## src/rtl/frame_pkg.sv

```systemverilog
// Shared constants, state encoding and pixel type for the 320x240 RGB444
// frame writer.
package frame_pkg;

   localparam int FB_WIDTH  = 320;
   localparam int FB_HEIGHT = 240;
   localparam int FB_DEPTH  = FB_WIDTH * FB_HEIGHT;
   localparam int FB_AW     = 17;

   typedef enum logic [1:0] {
      IDLE  = 2'd0,
      WRITE = 2'd1,
      FLIP  = 2'd2,
      RETRY = 2'd3
   } state_t;

   // {R[11:8], G[7:4], B[3:0]}
   typedef logic [11:0] pixel_t;

endpackage

```

## src/rtl/frame_writer_flip_wait.sv

```systemverilog
// Bank-flip watcher: remembers which bank was on screen when the frame ended
// and times out the swap request so it can be re-issued as a fresh edge.
module frame_writer_flip_wait
   import frame_pkg::*;
#(
   parameter int FLIP_TIMEOUT = 2000000
) (
   input  logic   clk_sys,
   input  logic   rst_n_sys,
   input  state_t state,
   input  logic   capture,
   input  logic   active_buf_sys,
   output logic   flip_seen,
   output logic   retry_pulse
);

   localparam int TW = (FLIP_TIMEOUT > 1) ? $clog2(FLIP_TIMEOUT) : 1;

   logic [TW-1:0] to_cnt;
   logic          flip_ref;

   always_ff @(posedge clk_sys) begin
      if (!rst_n_sys) begin
         to_cnt   <= '0;
         flip_ref <= 1'b0;
      end else begin
         if (capture) flip_ref <= active_buf_sys;
         // Cleared in every state but FLIP, so each RETRY restarts the window.
         if (state == FLIP) to_cnt <= to_cnt + 1'b1;
         else               to_cnt <= '0;
      end
   end

   assign flip_seen   = (state == FLIP) && (active_buf_sys != flip_ref);
   assign retry_pulse = (state == FLIP) && !flip_seen &&
                        (to_cnt == TW'(FLIP_TIMEOUT - 1));

endmodule

```

## src/rtl/frame_writer_320x240_rgb12.sv

```systemverilog
// Streams one frame into the hidden bank, then holds a swap request until the
// displayed bank flips. Optional counters: define FRAME_WRITER_STATS_EN.
module frame_writer_320x240_rgb12
   import frame_pkg::*;
#(
   parameter int WIDTH        = FB_WIDTH,
   parameter int HEIGHT       = FB_HEIGHT,
   parameter int AW           = FB_AW,
   parameter int FLIP_TIMEOUT = 2000000
) (
   input  logic          clk_sys,
   input  logic          rst_n_sys,
   input  logic          s_valid,
   output logic          s_ready,
   input  pixel_t        s_data,
   input  logic          s_sof,
   input  logic          active_buf_sys,
   output logic          wr_en_sys,
   output logic [AW-1:0] wr_addr_sys,
   output pixel_t        wr_data_sys,
   output logic          swap_req_sys,
   output logic          busy,
   output logic          frame_done,
   output logic          sof_err
`ifdef FRAME_WRITER_STATS_EN
   ,
   output logic [15:0]   frame_count,
   output logic [15:0]   err_count,
   output logic [15:0]   retry_count
`endif
);

   localparam logic [AW-1:0] LAST_ADDR = AW'(WIDTH * HEIGHT - 1);

   state_t        state, state_nx;
   logic [AW-1:0] addr_cnt;
   logic          accept, wr_now, last_beat, restart;
   logic          flip_seen, retry_pulse, swap_nx;

   assign s_ready   = (state == IDLE) || (state == WRITE);
   assign busy      = (state != IDLE);
   assign accept    = s_valid && s_ready;
   assign wr_now    = accept && (s_sof || (state == WRITE));
   assign restart   = accept && (state == WRITE) && s_sof && (addr_cnt != '0);
   assign last_beat = accept && (state == WRITE) && !s_sof && (addr_cnt == LAST_ADDR);

   // NOTE: next-state gets its default before the case so no path leaves it
   // unassigned, which would otherwise infer a latch.
   always_comb begin
      state_nx = state;
      case (state)
         IDLE:    if (accept && s_sof) state_nx = WRITE;
         WRITE:   if (last_beat)       state_nx = FLIP;
         FLIP:    if (flip_seen)        state_nx = IDLE;
                  else if (retry_pulse) state_nx = RETRY;
         RETRY:   state_nx = FLIP;
         default: state_nx = IDLE;
      endcase
   end

   // The first FLIP cycle is excluded so the request trails the last write.
   assign swap_nx = (state_nx == FLIP) && (state != WRITE);

   // NOTE: all state uses non-blocking assignments so every register samples
   // pre-edge values regardless of statement order.
   always_ff @(posedge clk_sys) begin
      if (!rst_n_sys) begin
         state        <= IDLE;
         addr_cnt     <= '0;
         wr_en_sys    <= 1'b0;
         wr_addr_sys  <= '0;
         wr_data_sys  <= '0;
         swap_req_sys <= 1'b0;
         frame_done   <= 1'b0;
         sof_err      <= 1'b0;
      end else begin
         state        <= state_nx;
         wr_en_sys    <= wr_now;
         swap_req_sys <= swap_nx;
         frame_done   <= flip_seen;
         sof_err      <= restart;
         if (wr_now) begin
            wr_addr_sys <= s_sof ? '0 : addr_cnt;
            wr_data_sys <= s_data;
            if (s_sof)          addr_cnt <= AW'(1);
            else if (last_beat) addr_cnt <= '0;
            else                addr_cnt <= addr_cnt + 1'b1;
         end
      end
   end

   frame_writer_flip_wait #(
      .FLIP_TIMEOUT (FLIP_TIMEOUT)
   ) u_flip_wait (
      .clk_sys        (clk_sys),
      .rst_n_sys      (rst_n_sys),
      .state          (state),
      .capture        (last_beat),
      .active_buf_sys (active_buf_sys),
      .flip_seen      (flip_seen),
      .retry_pulse    (retry_pulse)
   );

`ifdef FRAME_WRITER_STATS_EN
   always_ff @(posedge clk_sys) begin
      if (!rst_n_sys) begin
         frame_count <= '0;
         err_count   <= '0;
         retry_count <= '0;
      end else begin
         if (flip_seen)   frame_count <= frame_count + 1'b1;
         if (restart)     err_count   <= err_count + 1'b1;
         if (retry_pulse) retry_count <= retry_count + 1'b1;
      end
   end
`endif

endmodule

```

## config.mk

```make
export PLATFORM = asap7
export DESIGN_NAME = frame_writer_320x240_rgb12
export DESIGN_NICKNAME = d
export VERILOG_FILES = /design/src/rtl/frame_pkg.sv /design/src/rtl/frame_writer_flip_wait.sv /design/src/rtl/frame_writer_320x240_rgb12.sv
export SDC_FILE = /design/constraint.sdc
export NUM_CORES = 1
export LEC_CHECK = 0
export ABC_AREA = 0
export BUFFER_PORTS_ARGS = -buffer_cell BUFx2_ASAP7_75t_R
export CORE_UTILIZATION = 44
export CORNER = BC
export CTS_CLUSTER_DIAMETER = 10
export CTS_CLUSTER_SIZE = 16
export DETAILED_ROUTE_END_ITERATION = 12
export MAX_ROUTING_LAYER = M5
export PLACE_DENSITY = 0.71
export SETUP_SLACK_MARGIN = 2.0
export SYNTH_ARGS = -nofsm -noshare
export SYNTH_HDL_FRONTEND = slang
export SYNTH_SLANG_ARGS = --single-unit
```

## constraint.sdc

```tcl
# times in ps, capacitances in fF
create_clock -name clk_sys -period 380 [get_ports clk_sys]
set_input_delay 38 -clock clk_sys [delete_from_list [all_inputs] [get_ports clk_sys]]
set_output_delay 38 -clock clk_sys [all_outputs]
set_load 1 [all_outputs]
```

## Yosys cells after proc, flatten, opt, wreduce, memory -nomap -nowiden

Index checks and enable logic that the tools add are counted.

| storage, ports and cells | value |
|---|---|
| register bits | 74 |
| bits of input ports | 17 |
| output and inout port bits | 35 |
| logic and storage cells | 48 |

| cells by class | value |
|---|---|
| add/sub/neg operators | 2 |
| eq/ne operators | 8 |
| mux-type cells | 8 |
| reductions and logical operators | 20 |

Operators by type and width:

| kind | count |
|---|---|
| $mux W17 | 3 |
| $add A21 B1 Y21 const B | 1 |
| $eq A21 B21 Y1 const B | 1 |
| $add A17 B1 Y17 const B | 1 |
| $eq A17 B17 Y1 const B | 1 |
| $reduce_bool A17 Y1 | 1 |
| $logic_and A1 B1 Y1 | 12 |
| $mux W2 | 4 |
| $pmux W2 S4 | 1 |
| $eq A2 B2 Y1 const B | 3 |
| $eq A2 B1 Y1 const B | 1 |
| $logic_not A1 Y1 | 2 |
| $logic_not A2 Y1 | 1 |
| $logic_or A1 B1 Y1 | 2 |
| $ne A2 B1 Y1 const B | 1 |
| $reduce_and A2 Y1 | 1 |
| $reduce_bool A2 Y1 | 1 |
| $ne A1 B1 Y1 | 1 |

## Longest topological paths before layout

Gate-level depths: netlist of the first run.

| depth | value |
|---|---|
| depth in word-level cells | 10 |
| gate-level depth with buffers | 7 |
| mapped depth without buffers | 5 |

## Hierarchy

A second synthesis of the first run with hierarchy kept.

| second synthesis, totals | value |
|---|---|
| cell total of the unflattened synthesis | 395 |
| area total of the unflattened synthesis | 51.074 µm² |

By module, submodules not included:

| module | instances | cells each | area an instance (µm²) | sequential area each (µm²) |
|---|---|---|---|---|
| frame_writer_320x240_rgb12 | 1 | 281 | 35.794 | 15.163 |
| frame_writer_flip_wait | 1 | 114 | 15.280 | 6.415 |

## Least setup slack after synthesis of the first run

Ideal clock, no wire load.

| path | value |
|---|---|
| kind | register -> register |
| start point | register u_flip_wait.to_cnt[0] |
| end point | register u_flip_wait.to_cnt[18] |
| setup time | 15.0 ps |
| arrival time | 216.3 ps |
| data required time | 365.0 ps |
| slack | 148.7 ps |
| stages on the path, launching flop included | 7 |
| path buffers | 1 |
| clock period less this slack | 231.3 ps |
| cell sequence | DFFHQNx1 -> OR5x1 -> BUFx3 -> OR5x1 -> OR4x1 -> XOR2x2 -> AND2x2 |

| between the ends | value |
|---|---|
| longest elaborated chain between the ends | 1 |

Ends and longest elaborated chain:

| element | RTL line | RTL |
|---|---|---|
| start, declared | frame_writer_flip_wait.sv:19 | `logic [TW-1:0] to_cnt;` |
| start signal, assigned | frame_writer_flip_wait.sv:29 | `if (state == FLIP) to_cnt <= to_cnt + 1'b1;` |
| $add A21 B1 Y21 | frame_writer_flip_wait.sv:29 |  |

Every way passes these cells.
A chain may end at the register's enable or synchronous reset.

## Worst setup path after layout of the first run

| path | value |
|---|---|
| start point | register addr_cnt[0] |
| end point | register addr_cnt[16] |

| between the ends | value |
|---|---|
| longest elaborated chain between the ends | 4 |
| elaborated cells on any way between the ends | 5 |
| classes of those cells | 1 x add/sub; 1 x eq/ne; 2 x mux; 1 x reduce/logical |

Ends and longest elaborated chain:

| element | RTL line | RTL |
|---|---|---|
| start, declared | frame_writer_320x240_rgb12.sv:36 | `logic [AW-1:0] addr_cnt;` |
| start signal, assigned | frame_writer_320x240_rgb12.sv:87 | `else addr_cnt <= addr_cnt + 1'b1;` |
| parallel branches: the longest is 2 deep, another holds $add A17 B1 Y17 | - |  |
| $mux W17 * | frame_writer_320x240_rgb12.sv:86 | `else if (last_beat) addr_cnt <= '0;` |
| $mux W17 * | frame_writer_320x240_rgb12.sv:85 | `if (s_sof) addr_cnt <= AW'(1);` |

Every way passes the cells marked *.

==> results of run 1 <==
-- how the worst min path moves through the flow --
stage,start,endpoint,cells after the start
floorplan,wr_addr_sys[1]$_SDFFE_PN0P_,wr_addr_sys[1]$_SDFFE_PN0P_,1
global placement,wr_addr_sys[5]$_SDFFE_PN0P_,wr_addr_sys[5]$_SDFFE_PN0P_,1
detailed placement,wr_addr_sys[11]$_SDFFE_PN0P_,wr_addr_sys[11]$_SDFFE_PN0P_,1
CTS,s_data[9],wr_data_sys[9]$_SDFFE_PN0P_,2
global route,s_data[5],wr_data_sys[5]$_SDFFE_PN0P_,2
finish,s_data[9],wr_data_sys[9]$_SDFFE_PN0P_,2
-- cells by family after synthesis --
logic type,share of synthesized area
xor gates and xnor gates,0.03075
AOI/OAI and AO/OA,0.1528
DFF,0.4598
and+or+nand+nor,0.2724
buffers and inverters,0.08419
-- area by class of cell --
| cell class | instances | area [sq um] | area share |
|---|---|---|---|
| Clock buffer | 14 | 1.312 | 0.02511 |
| Clock inverter | 1 | 0.07290 | 0.001395 |
| Inverter | 42 | 1.837 | 0.03516 |
| Multi-Input combinational cell | 200 | 21.40 | 0.4096 |
| Sequential cell | 74 | 21.58 | 0.4129 |
| Tap cell | 74 | 2.158 | 0.04129 |
| Timing Repair Buffer | 53 | 3.893 | 0.07450 |
-- metal layers --
| layer | routed length (um) | track usage | up-vias |
|---|---|---|---|
| M7 | 0 | - | - |
| M2 | 327 | 0.1455 | 1578 |
| M3 | 339 | 0.1112 | 114 |
| M1 | - | - | 1242 |
| M6 | 0 | - | 0 |
| M5 | 32 | 0.02870 | 0 |
| M4 | 49 | 0.02539 | 39 |
-- metrics by stage --
step	hold slack [ps]	utilization	worst slack (ps)	instance area [sq um]	cells
floorplan	34.53	-	148.7	46.93	339
global placement	35.68	0.4963	140.6	50.87	443
CTS	7.077	0.5098	139.0	52.25	458
finish	8.829	0.5098	137.7	52.25	458
global route	3.721	0.5098	130.8	52.25	458
detailed placement	35.45	0.4963	137.2	50.87	443
-- cells in the final DEF (no fill, tap or decap), types with 2 or more instances in the layout --
master	instances
OA211x2	19
BUFx4f	3
OA21x2	4
OR3x1	11
BUFx2	61
OR4x1	3
AO21x1	4
AOI21x1	3
OAI21x1	12
XOR2x2	8
OAI22x1	16
BUFx3	2
OR2x2	5
AND3x1	23
OR4x2	4
INVx1	42
OR3x4	4
DFFHQNx1	74
OR5x1	7
AND2x2	10
NOR2x1	6
AND5x1	4
NOR3x1	4
OR2x4	3
NAND2x1	37
AND4x1	7
-- power breakdown --
group | switching, mW | internal (mW) | total [mW]
sequential | 0.00827 | 0.300 | 0.309
clock | 0.0979 | 0.0727 | 0.171
combinational | 0.0215 | 0.0222 | 0.0438
-- registers in the layout (all words and copies together) (netlist names) --
register	cells
wr_addr_sys	17
wr_data_sys	12
addr_cnt	17
frame_done	1
state	2
swap_req_sys	1
wr_en_sys	1
u_flip_wait.to_cnt	21
sof_err	1
u_flip_wait.flip_ref	1
==> qor.yml, run 1 <==
std_cell_rows: 37
period_needed_ps: 242.3
vdd_drop_max_mv: 2.524
start_util: 0.4579
synthArstFlopShare: 0
power_density_nw_per_um2: 10010
rrSetupSlack_ps: 138
vias: 2973
ys_ff_latch: 74
area_growth_syn_to_layout_pct: 11.34
cts_buffers: 9
dp_hpwl_um: 530.1
critPathKind: "reg -> reg"
p_total_mw: 0.5229
reg2reg_from: "addr_cnt[0]$_SDFFE_PN0P_"
path_depth: 5
drt_first_pass_iters: 2
drive_gt1_frac: 0.3385
cp.required_ps: 419
synth_top_area_cell: "DFFHQNx1"
syn_area_sq_um: 46.93
cts-root-buf: "BUFx2"
cp_slowest_stage_delay_ps: 59
synth.area.top_cells: "DFFHQNx1 46%, NAND2x1 6.9%, OAI22x1 5.0%"
pin_count: 52
worstMarginPinSlew_ps: 111.2
grt_max_degree: 26
die_w_um: 12.33
arrival_ps: 281
drt_iter0_markers: 62
dieArea_sq_um: 152.0
synth_commonest_cells: "74 x DFFHQNx1, 42 x INVx1, 37 x NAND2x1"
diodes: 0
slowest_stage: "DFFHQNx1"
max_freq_mhz: 4126
yosysUniqueCellTypes: 33
clkLatencyLatePin_ps: 47
endpoint_kind: "flop"
status: "complete, no violations"
cp_max_fo: 9
synthFlopType: "DFFHQNx1"
gp_congestion: 0.5461
period_share: 0.6378
vias_per_cell: 6.491
drc: 0
final_net_count: 397
gr-total-overflow: 0
synth_fp_nets: 356
yosys_warnings: 1
grt_usage: 0.08177
portBuffers: 51
post-cts-setup-buffers: 0
reg2regPathDepth: 5
ys_seq_area_frac: 0.4598
grt_first_pass_wirelength_mm: 1.243
critPathTopFamily: "simple AND/OR/NAND/NOR gates"
syn_inst: 339
setup_viol: 0
fin_tns_setup_ps: 0
cts_tree: "built"
syn_avg_cell_area_sq_um: 0.1384
cts_resized: 0
fillers: 558
cts_hold_buf: 0
grt_pass1_vias: 2811
wirelength_um: 749
cts.sinks: 74
p_leak_nw: 30.79
wl_per_cell_um: 1.635
synth_top_area_frac: 0.4598
critPathLaunchType: "flop"
hold_viol_final: 0
path_clk_slew_ps: 26
r2r-end: "addr_cnt[16]$_SDFFE_PN0P_"
drv_slew: 0
maxCapViolCount: 0
cts_max_path_buffers: 2
startpoint: "addr_cnt[0]$_SDFFE_PN0P_"
ant_nets: 0
rsz0062_at_grt: "false"
yosysMostFrequentCell: "DFFHQNx1"
fin_skew_ps: 4.228
dieHeight_um: 12.33
path_buf_inv: 0
slew-limit-headroom: 0.6525
cts_max_level: 3
crit_path_end: "addr_cnt[16]$_SDFFE_PN0P_"
core_sq_um: 102.5
crit_chain: "OR5x1 -> OR3x2 -> OR5x2 -> OAI21x1 -> AND3x2"
hold_class: "in -> reg"
Power figures use the tool's default switching activity.
==> inputs of run 2 (changes only) <==
Settings changed: ABC_AREA 0 to 1, PLACE_DENSITY 0.71 to 0.7.
Clock period 380 ps to 240 ps, I/O delays scaled along.
==> qor.yml, run 2 <==
period_share: 0.8513  # was 0.6378
vias_per_cell: 5.978  # was 6.491
slew-limit-headroom: 0.7793  # was 0.6525
drc: 0  # unchanged
p_sw_frac: 0.2287  # was 0.2441
reg_top3: "u_flip_wait.to_cnt x21, addr_cnt x17, wr_addr_sys x17"  # unchanged
syn_inst: 386  # was 339
reg2reg_from: "state[1]$_SDFF_PN0_"  # was addr_cnt[0]$_SDFFE_PN0P_
reg2regPathDepth: 8  # was 5
arrival_ps: 242  # was 281 ps
critPathLaunchType: "flop"  # unchanged
ys_ff_latch: 74  # unchanged
grt_pass1_vias: 3270  # was 2,811
holdPathEnd: "sof_err$_SDFF_PN0_"  # was wr_data_sys[9]$_SDFFE_PN0P_
vdd_drop_max_mv: 10.46  # was 2.524 mV
drive_gt1_frac: 0.3130  # was 0.3385
cts_buffers: 9  # unchanged
grt_first_pass_wirelength_mm: 1.470  # was 1.243 mm
cp.required_ps: 278  # was 419 ps
synth_top_area_cell: "DFFHQNx1"  # unchanged
final_net_count: 488  # was 397
p_int_mw: 0.7303  # was 0.3952 mW
switching_power_mw: 0.2166  # was 0.1277 mW
portBuffers: 51  # unchanged
synth.area.top_cells: "DFFHQNx1 44%, INVx1 6.8%, NAND2x1 6.4%"  # was DFFHQNx1 46%, NAND2x1 6.9%, OAI22x1 5.0%
ys_seq_area_frac: 0.4356  # was 0.4598
fillers: 609  # was 558
p_leak_nw: 34.75  # was 30.79 nW
period_needed_ps: 204.3  # was 242.3 ps
layout.cells.most_common: "BUFx2"  # was DFFHQNx1
dieArea_sq_um: 159.0  # was 152.0 sq um
clkLatencyLatePin_ps: 49  # was 47 ps
pre_cts_ws_ps: 35.89  # was 137.2 ps
die_w_um: 12.61  # was 12.33 um
fin_skew_ps: 4.780  # was 4.228 ps
synth_top_area_frac: 0.4356  # was 0.4598
drt_iter0_markers: 69  # was 62
seq_power_share: 0.500  # was 0.590
cts_max_level: 3  # unchanged
gr-total-overflow: 0  # unchanged
cts_max_path_buffers: 2  # unchanged
cts_resized: 0  # unchanged
yosys_warnings: 1  # unchanged
r2r-end: "addr_cnt[16]$_SDFFE_PN0P_"  # unchanged
largest_register: "u_flip_wait.to_cnt"  # unchanged
grt_max_degree: 21  # was 26
syn_area_sq_um: 49.54  # was 46.93 sq um
worst_slack_ps: 35.69  # was 137.7 ps
hold_viol_final: 0  # unchanged
post-cts-setup-buffers: 0  # unchanged
combPwrFrac: 0.068  # was 0.084
cts.sinks: 74  # unchanged
worstMarginPinSlew_ps: 70.63  # was 111.2 ps
drt_first_pass_iters: 4  # was 2
cts_tree: "built"  # unchanged
area_growth_syn_to_layout_pct: 19.89  # was 11.34%
synthArstFlopShare: 0  # unchanged
critPathKind: "reg -> reg"  # unchanged
gp_congestion: 0.5601  # was 0.5461
diodes: 0  # unchanged
maxCapViolCount: 0  # unchanged
final_cell_mix: "88 x BUFx2, 77 x INVx1, 74 x DFFHQNx1"  # was 74 x DFFHQNx1, 61 x BUFx2, 42 x INVx1
rsz0062_at_grt: "false"  # unchanged
drv_slew: 0  # unchanged
std_cell_rows: 39  # was 37
synth_fp_nets: 403  # was 356
endpoint_kind: "flop"  # unchanged
power_density_nw_per_um2: 15940  # was 10,010 nW/um^2
yosysUniqueCellTypes: 30  # was 33
dieHeight_um: 12.61  # was 12.33 um
synth_commonest_cells: "77 x INVx1, 74 x DFFHQNx1, 36 x NAND2x1"  # was 74 x DFFHQNx1, 42 x INVx1, 37 x NAND2x1
cts-root-buf: "BUFx2"  # unchanged
p_clk_frac: 0.432  # was 0.326
worstHoldPathCells: 3  # was 2
yosysMostFrequentCell: "INVx1"  # was DFFHQNx1
path_clk_slew_ps: 31  # was 26 ps
start_util: 0.4445  # was 0.4579
syn_avg_cell_area_sq_um: 0.1283  # was 0.1384 sq um
cp_max_fo: 9  # unchanged
setup_viol: 0  # unchanged
core_sq_um: 111.5  # was 102.5 sq um
pin_count: 52  # unchanged
synthFlopType: "DFFHQNx1"  # unchanged
grt_usage: 0.09077  # was 0.08177
hold_start: "s_valid"  # was s_data[9]
fin_tns_setup_ps: 0  # unchanged
dp_hpwl_um: 648  # was 530.1 um
wl_per_cell_um: 1.570  # was 1.635 um
largest_reg_flops: 21  # unchanged
vias: 3312  # was 2,973
max_freq_mhz: 4895  # was 4126 MHz
hold_class: "in -> reg"  # unchanged
status: "complete, no violations"  # unchanged
rrSetupSlack_ps: 36  # was 138 ps
wirelength_um: 870  # was 749 um
ant_nets: 0  # unchanged
cts_hold_buf: 26  # was 0
-- run 2: power by group through the flow --
stage / Sequential (mW) / Combinational, mW / Clock, mW
2_1_floorplan: 0.492 / 0.0390 / 0
3_3_place_gp: 0.492 / 0.0545 / 0
3_5_place_dp: 0.492 / 0.0548 / 0
4_1_cts: 0.474 / 0.0642 / 0.415
5_1_grt: 0.474 / 0.0681 / 0.429
6_report: 0.474 / 0.0643 / 0.409
-- run 2: final cells by class --
class                      count  area (sq um)  share of cell area
inverter                      81         3.616             0.06087
multi-input combinational    223         23.61              0.3974
timing repair buffer          82         6.036              0.1016
sequential                    74         21.58              0.3633
clock inverter                 3        0.2479            0.004173
tap                           78         2.274             0.03829
clock buffer                  13         2.041             0.03436
-- run 2: worst max-delay path: stages, from the launching register on --
cell      delay [ps]
DFFHQNx1          59
INVx2             17
NOR2x2            12
NAND2x2           18
NAND2x2           11
BUFx3             22
NAND3x1           23
NOR2x1            16
NOR3x1            12
-- run 2: cell families (layout without fill, tap and decap cells) --
family / count (synthesis) / after routing / synth area share
AOI/OAI and AO/OA: 65 / 65 / 0.1501
xor gates and xnor gates: 2 / 2 / 0.006474
buffers and inverters: 89 / 179 / 0.08799
DFF: 74 / 74 / 0.4356
and+or+nand+nor: 156 / 156 / 0.3199
-- run 2: through the flow --
step / total power, mW / hold slack, ps / area, sq um / std cells / util
after global routing: 0.9712 / 3.028 / 59.40 / 554 / 0.5330
final: 0.9470 / 5.906 / 59.40 / 554 / 0.5330
after global placement: 0.5467 / 37.05 / 55.14 / 511 / 0.4948
after floorplan: 0.5309 / 26.60 / 49.54 / 386 / -
after CTS: 0.9529 / 0.2411 / 59.33 / 553 / 0.5323
after detailed placement: 0.5471 / 37.61 / 55.14 / 511 / 0.4948
-- run 2: how the worst max path moves through the flow --
stage                                    from                           to  slack (ps)  depth (start not counted)
after floorplan           state[1]$_SDFF_PN0_          state[0]$_SDFF_PN0_          45                          9
after global placement    state[1]$_SDFF_PN0_          state[0]$_SDFF_PN0_          40                          9
after detailed placement  state[1]$_SDFF_PN0_    addr_cnt[16]$_SDFFE_PN0P_          36                          9
after CTS                 state[1]$_SDFF_PN0_    addr_cnt[16]$_SDFFE_PN0P_          37                          8
after global routing      state[1]$_SDFF_PN0_  wr_data_sys[2]$_SDFFE_PN0P_          26                          7
final                     state[1]$_SDFF_PN0_    addr_cnt[16]$_SDFFE_PN0P_          36                          8
-- run 2: layer usage --
layer  vias to the layer above  GRT usage  wire, um
M1                        1422          -         -
M2                        1729     0.1528       364
M3                         118     0.1407       430
M4                          43    0.02343        46
M5                           0    0.02345        29
M6                           0          -         0
M7                           -          -         0
==> inputs of run 3 (changes only) <==
==> constraint.sdc (replaced) <==
# times in ps, capacitances in fF
create_clock -name clk_sys -period 240 [get_ports clk_sys]
set_input_delay 0 -clock clk_sys [delete_from_list [all_inputs] [get_ports clk_sys]]
set_output_delay 0 -clock clk_sys [all_outputs]
set_load 1 [all_outputs]
==> qor.yml, run 3 (synthesis results as in run 2) <==
hold_start: "active_buf_sys"  # was s_valid
hold_viol_final: 0  # unchanged
grt_first_pass_wirelength_mm: 1.518  # was 1.470 mm
path_buf_inv: 3  # was 2
largest_reg_flops: 21  # unchanged
vias_per_cell: 6.037  # was 5.978
grt_max_degree: 20  # was 21
critPathLaunchType: "flop"  # unchanged
worstMarginPinSlew_ps: 66.98  # was 70.63 ps
grt_usage: 0.09310  # was 0.09077
dp_cells: 511  # unchanged
rsz0062_at_grt: "false"  # unchanged
start_util: 0.4445  # unchanged
drt_iter0_markers: 66  # was 69
fin_skew_ps: 4.896  # was 4.780 ps
area_growth_syn_to_layout_pct: 23.54  # was 19.89%
fin_tns_setup_ps: 0  # unchanged
wirelength_um: 903  # was 870 um
dieHeight_um: 12.61  # unchanged
ant_nets: 0  # unchanged
critPathTopFamily: "simple AND/OR/NAND/NOR gates"  # unchanged
critPathKind: "reg -> reg"  # unchanged
largest_register: "u_flip_wait.to_cnt"  # unchanged
worstHoldPathCells: 5  # was 3
crit_chain: "INVx2 -> NOR2x2 -> NAND2x2 -> NAND2x2 -> NOR2x2 -> BUFx3 -> AO22x1 -> BUFx2"  # was INVx2 -> NOR2x2 -> NAND2x2 -> NAND2x2 -> BUFx3 -> NAND3x1 -> NOR2x1 -> NOR3x1
hold_class: "in -> reg"  # unchanged
vdd_drop_max_mv: 5.843  # was 10.46 mV
die_w_um: 12.61  # unchanged
whs_ps: 3.733  # was 5.906 ps
cts_tree: "built"  # unchanged
reg_top3: "u_flip_wait.to_cnt x21, addr_cnt x17, wr_addr_sys x17"  # unchanged
slew-limit-headroom: 0.7907  # was 0.7793
reg2regPathDepth: 8  # unchanged
std_cell_rows: 39  # unchanged
max_freq_mhz: 4575  # was 4895 MHz
holdPathEnd: "u_flip_wait.flip_ref$_SDFFE_PN0P_"  # was sof_err$_SDFF_PN0_
dp_hpwl_um: 651.2  # was 648 um
gr-total-overflow: 0  # unchanged
arrival_ps: 258  # was 242 ps
reg2reg_from: "state[1]$_SDFF_PN0_"  # unchanged
drive_gt1_frac: 0.3576  # was 0.3130
fin_cells: 587  # was 554
drc: 0  # unchanged
final_area_sq_um: 61.21  # was 59.40 sq um
rrSetupSlack_ps: 21  # was 36 ps
p_total_mw: 0.8663  # was 0.9470 mW
layout.cells.most_common: "BUFx2"  # unchanged
cts-root-buf: "BUFx2"  # unchanged
cts_max_path_buffers: 2  # unchanged
dieArea_sq_um: 159.0  # unchanged
endpoint_kind: "flop"  # unchanged
period_share: 0.9107  # was 0.8513
wl_per_cell_um: 1.538  # was 1.570 um
status: "complete, no violations"  # unchanged
pre_cts_ws_ps: 34.75  # was 35.89 ps
path_clk_slew_ps: 26  # was 31 ps
cts_max_level: 3  # unchanged
final_net_count: 521  # was 488
p_leak_nw: 35.73  # was 34.75 nW
diodes: 0  # unchanged
slowest_stage: "DFFHQNx1"  # unchanged
cp_max_fo: 19  # was 9
gp_congestion: 0.5551  # was 0.5601
vias: 3544  # was 3,312
cp.required_ps: 279  # was 278 ps
cp_slowest_stage_delay_ps: 59  # about the same
finalCoreUtilization: 0.5492  # was 0.5330
core_sq_um: 111.5  # unchanged
r2r-end: "wr_data_sys[3]$_SDFFE_PN0P_"  # was addr_cnt[16]$_SDFFE_PN0P_
drt_first_pass_iters: 2  # was 4
grt_pass1_vias: 3505  # was 3,270
period_needed_ps: 218.6  # was 204.3 ps
pin_count: 52  # unchanged
power_density_nw_per_um2: 14150  # was 15,940 nW/um^2
maxCapViolCount: 0  # unchanged
final_cell_mix: "122 x BUFx2, 77 x INVx1, 74 x DFFHQNx1"  # was 88 x BUFx2, 77 x INVx1, 74 x DFFHQNx1
portBuffers: 51  # unchanged
cts.sinks: 74  # unchanged
worst_slack_ps: 21.42  # was 35.69 ps
drv_slew: 0  # unchanged
setup_viol: 0  # unchanged
cts_buffers: 9  # unchanged
clkLatencyLatePin_ps: 48  # was 49 ps
dpl_cell_area_sq_um: 55.14  # unchanged
[run 3: changes by cell type in the layout (fill, tap and decap cells not counted), sizes merged]
cell  delta
BUF     +33
[run 3: how the worst max path moves through the flow]
stage | start | end | cells past startpoint
floorplan | state[1]$_SDFF_PN0_ | state[0]$_SDFF_PN0_ | 9
global placement | state[1]$_SDFF_PN0_ | wr_data_sys[5]$_SDFFE_PN0P_ | 7
detailed placement | state[1]$_SDFF_PN0_ | wr_data_sys[6]$_SDFFE_PN0P_ | 7
CTS | state[1]$_SDFF_PN0_ | wr_data_sys[5]$_SDFFE_PN0P_ | 8
global route | state[1]$_SDFF_PN0_ | wr_data_sys[9]$_SDFFE_PN0P_ | 8
finish | state[1]$_SDFF_PN0_ | wr_data_sys[3]$_SDFFE_PN0P_ | 8
[run 3: final cells by class]
cell class | instances | area [sq um]
fillers | 564 | 50.24
multi-input cells | 223 | 23.61
flip-flops and latches | 74 | 21.58
repair buffers | 115 | 8.442
inverters | 81 | 3.616
well taps | 78 | 2.274
clock buffers | 13 | 1.473
clock inverters | 3 | 0.2187
[run 3: worst min-delay path, delay by kind of cell]
kind,cells,cell delay (ps)
AOI/OAI and AO/OA,1,16
buffers and inverters,4,47
[run 3: layer usage]
metal | global-route usage | vias to the layer above | wire [um]
M7 | - | - | 0
M6 | - | 0 | 0
M5 | 0.02115 | 0 | 29
M4 | 0.02072 | 48 | 62
M3 | 0.1558 | 165 | 472
M2 | 0.1485 | 1843 | 338
M1 | - | 1488 | -
[run 3: where the power goes]
part | total (mW) | switching (mW) | internal, mW
registers | 0.474 | 0.00329 | 0.470
logic | 0.0760 | 0.0370 | 0.0390
clock network | 0.317 | 0.166 | 0.151
total | 0.866 | 0.206 | 0.660
[run 3: timing repair]
item / CTS / global route
endpoints found under the hold margin: 27 / 0
resized for setup: 0 / 0
setup buffers: 0 / 0
hold buffers: 60 / 0
